[src/rtl/multicycle_ctrl.sv]
// Multicycle MIPS control FSM: registered state, outputs decoded from state (plus mem_ready gating).
// Optional memory watchdog enabled by defining CTRL_TIMEOUT_EN.
module multicycle_ctrl #(
    parameter int              OP_W        = 5,
    parameter logic [OP_W-1:0] OP_ADD      = 5'd0,
    parameter logic [OP_W-1:0] OP_ADDI     = 5'd1,
    parameter logic [OP_W-1:0] OP_LW       = 5'd2,
    parameter logic [OP_W-1:0] OP_SW       = 5'd3,
    parameter logic [OP_W-1:0] OP_BEQ      = 5'd4,
    parameter logic [OP_W-1:0] OP_B        = 5'd5,
    parameter int              TIMEOUT_CYC = 16
) (
    input  logic            clock,
    input  logic            reset,
    input  logic [OP_W-1:0] op,
    input  logic            mem_ready,
    output logic [3:0]      state,
    output logic            imem_read,
    output logic            mem_read,
    output logic            mem_write,
    output logic            iord,
    output logic            ir_write,
    output logic            pc_write,
    output logic            pc_write_cond,
    output logic [1:0]      pc_source,
    output logic            alu_src_a,
    output logic [1:0]      alu_src_b,
    output logic [1:0]      alu_op,
    output logic            reg_dst,
    output logic            reg_write,
    output logic            mem_to_reg,
    output logic            instr_done,
    output logic            illegal_op,
    output logic            mem_timeout
);

    typedef enum logic [3:0] {
        IDLE     = 4'd0,
        FETCH    = 4'd1,
        DECODE   = 4'd2,
        MEM_ADDR = 4'd3,
        MEM_LW   = 4'd4,
        MEM_SW   = 4'd5,
        ADDI_WB  = 4'd6,
        EXEC     = 4'd7,
        RTYPE_WB = 4'd8,
        BRANCH   = 4'd9,
        JUMP     = 4'd10,
        LW_WB    = 4'd11
    } state_t;

    state_t cur;
    state_t base_next;
    state_t nxt;
    logic   in_wait;
    logic   timeout_hit;

    assign state   = cur;
    assign in_wait = (cur == FETCH) || (cur == MEM_LW) || (cur == MEM_SW);

    // Sequencing ignoring the watchdog; undefined encodings recover to FETCH.
    always_comb begin
        base_next = FETCH;
        case (cur)
            IDLE:     base_next = FETCH;
            FETCH:    base_next = mem_ready ? DECODE : FETCH;
            DECODE: begin
                if (op == OP_ADD) begin
                    base_next = EXEC;
                end else if ((op == OP_ADDI) || (op == OP_LW) || (op == OP_SW)) begin
                    base_next = MEM_ADDR;
                end else if (op == OP_BEQ) begin
                    base_next = BRANCH;
                end else if (op == OP_B) begin
                    base_next = JUMP;
                end else begin
                    base_next = FETCH;
                end
            end
            MEM_ADDR: begin
                if (op == OP_LW) begin
                    base_next = MEM_LW;
                end else if (op == OP_SW) begin
                    base_next = MEM_SW;
                end else if (op == OP_ADDI) begin
                    base_next = ADDI_WB;
                end else begin
                    base_next = FETCH;
                end
            end
            MEM_LW:   base_next = mem_ready ? LW_WB : MEM_LW;
            MEM_SW:   base_next = mem_ready ? FETCH : MEM_SW;
            ADDI_WB:  base_next = FETCH;
            EXEC:     base_next = RTYPE_WB;
            RTYPE_WB: base_next = FETCH;
            BRANCH:   base_next = FETCH;
            JUMP:     base_next = FETCH;
            LW_WB:    base_next = FETCH;
            default:  base_next = FETCH;
        endcase
    end

`ifdef CTRL_TIMEOUT_EN
    localparam int CNT_W = $clog2(TIMEOUT_CYC + 1);
    logic [CNT_W-1:0] wait_cnt;

    // A completing access in the last allowed cycle takes priority over the abort.
    assign timeout_hit = in_wait && !mem_ready && (wait_cnt == CNT_W'(TIMEOUT_CYC - 1));

    // Consecutive stalled cycles in the current wait state.
    always_ff @(posedge clock or posedge reset) begin
        if (reset) begin
            wait_cnt <= '0;
        end else if (!in_wait || mem_ready || timeout_hit || (nxt != cur)) begin
            wait_cnt <= '0;
        end else begin
            wait_cnt <= wait_cnt + CNT_W'(1);
        end
    end
`else
    assign timeout_hit = 1'b0;
`endif

    assign nxt = timeout_hit ? FETCH : base_next;

    // State register; reset returns to IDLE immediately.
    always_ff @(posedge clock or posedge reset) begin
        if (reset) begin
            cur <= IDLE;
        end else begin
            cur <= nxt;
        end
    end

    // Datapath strobes from the current state; only FETCH/MEM_SW commit on mem_ready.
    always_comb begin
        imem_read     = 1'b0;
        mem_read      = 1'b0;
        mem_write     = 1'b0;
        iord          = 1'b0;
        ir_write      = 1'b0;
        pc_write      = 1'b0;
        pc_write_cond = 1'b0;
        pc_source     = 2'd0;
        alu_src_a     = 1'b0;
        alu_src_b     = 2'd0;
        alu_op        = 2'd0;
        reg_dst       = 1'b0;
        reg_write     = 1'b0;
        mem_to_reg    = 1'b0;
        instr_done    = 1'b0;
        illegal_op    = 1'b0;
        mem_timeout   = timeout_hit;
        case (cur)
            FETCH: begin
                imem_read = 1'b1;
                alu_src_b = 2'd1;
                ir_write  = mem_ready;
                pc_write  = mem_ready;
            end
            DECODE: begin
                alu_src_b  = 2'd3;
                illegal_op = (op != OP_ADD) && (op != OP_ADDI) && (op != OP_LW) &&
                             (op != OP_SW) && (op != OP_BEQ) && (op != OP_B);
            end
            MEM_ADDR: begin
                alu_src_a = 1'b1;
                alu_src_b = 2'd2;
            end
            MEM_LW: begin
                mem_read = 1'b1;
                iord     = 1'b1;
            end
            MEM_SW: begin
                iord       = 1'b1;
                mem_write  = 1'b1;
                instr_done = mem_ready;
            end
            ADDI_WB: begin
                reg_write  = 1'b1;
                instr_done = 1'b1;
            end
            EXEC: begin
                alu_src_a = 1'b1;
                alu_op    = 2'd2;
            end
            RTYPE_WB: begin
                reg_write  = 1'b1;
                reg_dst    = 1'b1;
                instr_done = 1'b1;
            end
            BRANCH: begin
                alu_src_a     = 1'b1;
                alu_op        = 2'd1;
                pc_write_cond = 1'b1;
                pc_source     = 2'd1;
                instr_done    = 1'b1;
            end
            JUMP: begin
                pc_write   = 1'b1;
                pc_source  = 2'd2;
                instr_done = 1'b1;
            end
            LW_WB: begin
                reg_write  = 1'b1;
                mem_to_reg = 1'b1;
                instr_done = 1'b1;
            end
            default: begin
                imem_read = 1'b0;
            end
        endcase
    end

endmodule
[config.mk]
export PLATFORM = asap7
export DESIGN_NAME = multicycle_ctrl
export DESIGN_NICKNAME = d
export VERILOG_FILES = /design/src/rtl/multicycle_ctrl.sv
export SDC_FILE = /design/constraint.sdc
export NUM_CORES = 1
export LEC_CHECK = 0
export BUFFER_PORTS_ARGS = -buffer_cell BUFx2_ASAP7_75t_R
export CAP_MARGIN = 10
export CORE_MARGIN = 3
export CORE_UTILIZATION = 50
export CORNER = WC
export DETAILED_ROUTE_END_ITERATION = 10
export GPL_ROUTABILITY_DRIVEN = 0
export PLACE_DENSITY = 0.85
export REMOVE_ABC_BUFFERS = 1
export SLEW_MARGIN = 10
export SYNTH_ARGS = -nofsm -noshare
export SYNTH_HDL_FRONTEND = slang
export SYNTH_SLANG_ARGS = --single-unit
[constraint.sdc]
# times in ps, capacitances in fF
create_clock -name clock -period 570 [get_ports clock]
set_input_delay 0 -clock clock [delete_from_list [all_inputs] [get_ports clock]]
set_output_delay 0 -clock clock [all_outputs]
set_load 0.5 [all_outputs]
# After elaboration in Yosys (flattened, before gate mapping)
# Index checks and enable logic that the tools add are counted.
# totals
register_bits,4
input_bits,8
output_inout_bits,24
elab_cells,62
# op_classes
n_eq_ne,21
muxes,27
reduce_logical,13
# ops
operator,n
$pmux 4 s6,1
$mux 4,5
$eq 4x3->1 const B,4
$eq 4x4->1 const B,4
$mux 3,4
$mux 1,11
$eq 5x2->1 const B,2
$eq 5x3->1 const B,2
$ne 5x2->1 const B,2
$ne 5x3->1 const B,2
$eq 4x2->1 const B,2
$pmux 2 s2,2
$pmux 2 s3,1
$reduce_or 3->1,2
$eq 5x1->1 const B,1
$logic_and 1x1->1,5
$logic_not 5->1,1
$ne 5x1->1 const B,1
$reduce_bool 5->1,1
$reduce_or 5->1,1
$eq 4x1->1 const B,1
$pmux 1 s2,2
$logic_or 1x1->1,2
$mux 2,1
$reduce_or 2->1,1

# Longest topological paths before layout
# logic_depth
ltp_word,7
ltp_mapped,5
mapped_depth_nobuf,4

# Worst setup path after synthesis
# Ideal clock, no wire load.
# synth_path
kind,reg2reg
start,"reg cur[1], in the netlist state[1]"
end,"reg cur[1], in the netlist state[1]"
setup_time_ps,33.8
arrival_ps,279.4
t_required_ps,536.2
setup_slack_ps,256.8
stages_incl_launch_ff,5
n_path_buf,0
period_less_slack_ps,313.2
path_cell_list,DFFASRHQNx1 > INVx2 > AND4x1 > AO32x1 > AO21x2
# synth_between
elab_chain_len,2
word_cells_on_any_way,7
cone_classes,eq/ne (6); mux (1)
# synth_lines
item,line,text
start: declaration,52,state_t cur;
start signal: assignment,131,cur <= nxt;
$eq 4x3->1 (tied with other cells),64,case (cur)
$pmux 4 s6 (*),64,
net base_next[1],53,state_t base_next;
# The timed path passes the listed nets; every way through them passes the cells marked *.

# Worst setup path in the final report
# layout_path
start,"reg cur[1], in the netlist state[1]"
end,out instr_done
# layout_between
elab_chain_len,3
word_cells_on_any_way,8
cone_classes,eq/ne (6); mux (1); reduce/logical (1)
# layout_lines
item,line,text
$eq 4x4->1 or $eq 4x3->1 (tied branches),154,case (cur)
$reduce_or 5->1 (no source line),n/a,
$pmux 1 s2 (*),154,
end: declaration,32,"output logic instr_done,"
# Every way passes the cells marked *; elsewhere a longest branch is shown, timed or not.

==> impl_metrics.yaml <==
critical_path:
  start_kind: "flip-flop"
  critPathKind: "flip-flop to output port"
  slowest_stage: "DFFASRHQNx1"
  worst_setup_path_end_kind: "output port"
  critical-path-max-stage-delay_ps: 146
  crit_buf_inv: 2
  crit_fanout: 13
  reg2reg_slack_ps: 191
  crit_chain: "INVx2 > AND2x2 > OA21x2 > AO21x1 > BUFx2"
  cp.required_ps: 570
  crit_family: "flip-flops"
  cp_data_arrival_time_ps: 402
finish:
  final_cell_mix: "BUFx2, AND3x1, AND2x2"
  area_delta_synth_final_pct: 28.69
  largest_reg_flops: 4
  finalNetCount: 115
  final_common_cell: "BUFx2"
  drive_above_1_share_pct: 55.24
  n_antenna_cell: 0
timing:
  fin_crit_sh_pct: 70.60
  whs_ps: 5.871
  grt_setup_unrepaired: "no"
  slew_headroom_pct: 48.74
  fmax_mhz: 2485
  tns_ps: 0
  period_needed_ps: 402.4
  tightestPinTransition_ps: 164.0
  setup-violations-final: 0
  slew_viol_final: 0
  finalClockSkew_ps: 2.000
  hold_violations: 0
cts:
  postCtsSetupBuffers: 0
  cts_tree: "built"
  cts_buffer_depth: 2
  cts_resized: 0
  htreeDepth: 1
  cts_sinks: 4
  cts-hold-fix-buffers: 2
  cts_root_buf: "BUFx2"
  cts.reportedPaths.clkPinSlew_ps: 15
  cts_buffers: 3
  clkLatencyLatePin_ps: 50
hold_path:
  hp-class: "input port to flip-flop"
die:
  die_h_um: 10.12
  num_rows: 14
  dieArea_um2: 102.4
  core-area_um2: 15.31
  start_util_pct: 55.43
  die_x_um: 10.12
  io_pins: 32
placed_design:
  hpwl_um: 221.6
  port_buffers: 30
yosys:
  synthSimpleGateAreaFrac_pct: 36.77
  synth_area_um2: 8.486
  ys_seq_area_share_pct: 17.87
  ys_types: 27
  ys_ff_latch: 4
  synth_fa_ha_area_share_pct: 0
  synth_area_per_cell_um2: 0.1088
  synth_cells: 78
  ys_warn_count: 1
  synth_compound_area_share_pct: 18.21
  synth_comb_area_leader: "simple AND/OR/NAND/NOR gates"
  synthXorXnorAreaFrac_pct: 7.560
grt:
  grt_overflow: 0
  grt_max_degree: 15
  track_usage_pct: 2.958
  grt_pass1_vias: 739
  grt_pass1_wl_um: 376
detailed_routing:
  routed_via_density: 5.880
  drc_errors: 0
  antenna_left: 0
  drt_pre_antenna_iters: 3
  detail_route.iter0.violations: 10
  wl_um: 253
  post_drt_wl_per_cell_um: 1.902
  num_vias: 782
power_and_ir_drop:
  ir_drop_mv: 1.799
  combPwrFrac_pct: 67.0
  seq_power_share_pct: 22.7
  clockPowerShare_pct: 10.3
  intPower_uw: 38.33
  p_per_area_nw_per_um2: 5868
  p_sw_uw: 25.62
  p_sw_share_pct: 39.97
  power_leakage_uw: 0.1410
status:
  status: "complete, no violations"
flow_run:
  maxCapViolations: 0
## cell type report
| class | instances | area (um2) |
|---|---|---|
| tap | 28 | 0.8165 |
| sequential | 4 | 1.516 |
| timing repair buffer | 32 | 2.333 |
| inverter | 10 | 0.5103 |
| fill | 102 | 4.389 |
| tie | 5 | 0.2187 |
| clock buffer | 3 | 0.2187 |
| multi-input combinational | 51 | 5.307 |
## cell families (layout without fill, tap and decap cells)
logic type,after synthesis,in the layout
XOR/XNOR,4,4
AND/OR/NAND/NOR,33,33
other,2,5
flip-flops,4,4
AO/OA/AOI/OAI,14,14
buffers and inverters,21,45
## power by group through the flow
stage / sequential (uW) / combinational (uW) / clock, uW
floorplan: 13.6 / 30.0 / 0
detailed placement: 14.6 / 43.5 / 0
finish: 14.5 / 42.9 / 6.62
CTS: 14.5 / 43.8 / 6.59
global placement: 14.4 / 42.9 / 0
global route: 14.9 / 45.5 / 6.97
## metal layers
layer / track usage (%) / routed length [um] / vias up
M6: 0 / 0 / 0
M5: 1.251 / 14 / 0
M1: - / - / 313
M3: 6.209 / 123 / 56
M4: 2.722 / 49 / 17
M2: 4.327 / 66 / 396
M7: 0 / 0 / -
## Yosys cell counts
master,count,area (um2)
AND2x2,9,0.7873
AND3x1,9,0.7873
AND4x1,6,0.6124
INVx1,6,0.2624
AO21x1,5,0.4374
BUFx2,5,0.3645
DFFASRHQNx1,4,1.516
NOR2x1,4,0.3499
AO32x1,3,0.3499
INVx2,3,0.1750
OA21x2,3,0.3062
XNOR2x2,3,0.4811
BUFx3,2,0.1750
BUFx4f,2,0.2333
BUFx6f,2,0.2916
AND4x2,1,0.1166
AO21x2,1,0.1021
AO221x1,1,0.1458
AOI221x1,1,0.2041
INVx3,1,0.07290
NOR3x1,1,0.1604
OR3x1,1,0.08748
OR4x1,1,0.1021
OR4x2,1,0.1166
TIEHIx1,1,0.04374
TIELOx1,1,0.04374
XOR2x2,1,0.1604
## final timing paths
kind | to | start | depth (start not counted)
min | state[3]$_DFF_PP0_ | mem_ready | 2
min reg2reg | state[1]$_DFF_PP0_ | state[1]$_DFF_PP0_ | 2
max | instr_done | state[1]$_DFF_PP0_ | 5
min in group asynchronous | state[0]$_DFF_PP0_ | reset | 4
max in group asynchronous | state[3]$_DFF_PP0_ | reset | 4
max reg2reg | state[1]$_DFF_PP0_ | state[1]$_DFF_PP0_ | 4
## through the flow
| step | power, uW | cell area (um2) | cells | setup WS, ps | util (%) |
|---|---|---|---|---|---|
| 4_1_cts | 64.89 | 10.92 | 133 | 168.3 | 71.33 |
| 6_report | 64.09 | 10.92 | 133 | 167.6 | 71.33 |
| 2_1_floorplan | 43.65 | 7.552 | 70 | 215.9 | - |
| 5_1_grt | 67.36 | 10.92 | 133 | 155.9 | 71.33 |
| 3_5_place_dp | 58.10 | 10.56 | 128 | 193.6 | 68.95 |
| 3_3_place_gp | 57.38 | 10.56 | 128 | 202.0 | 68.95 |
Note: power is estimated with default switching activity, not from simulation.
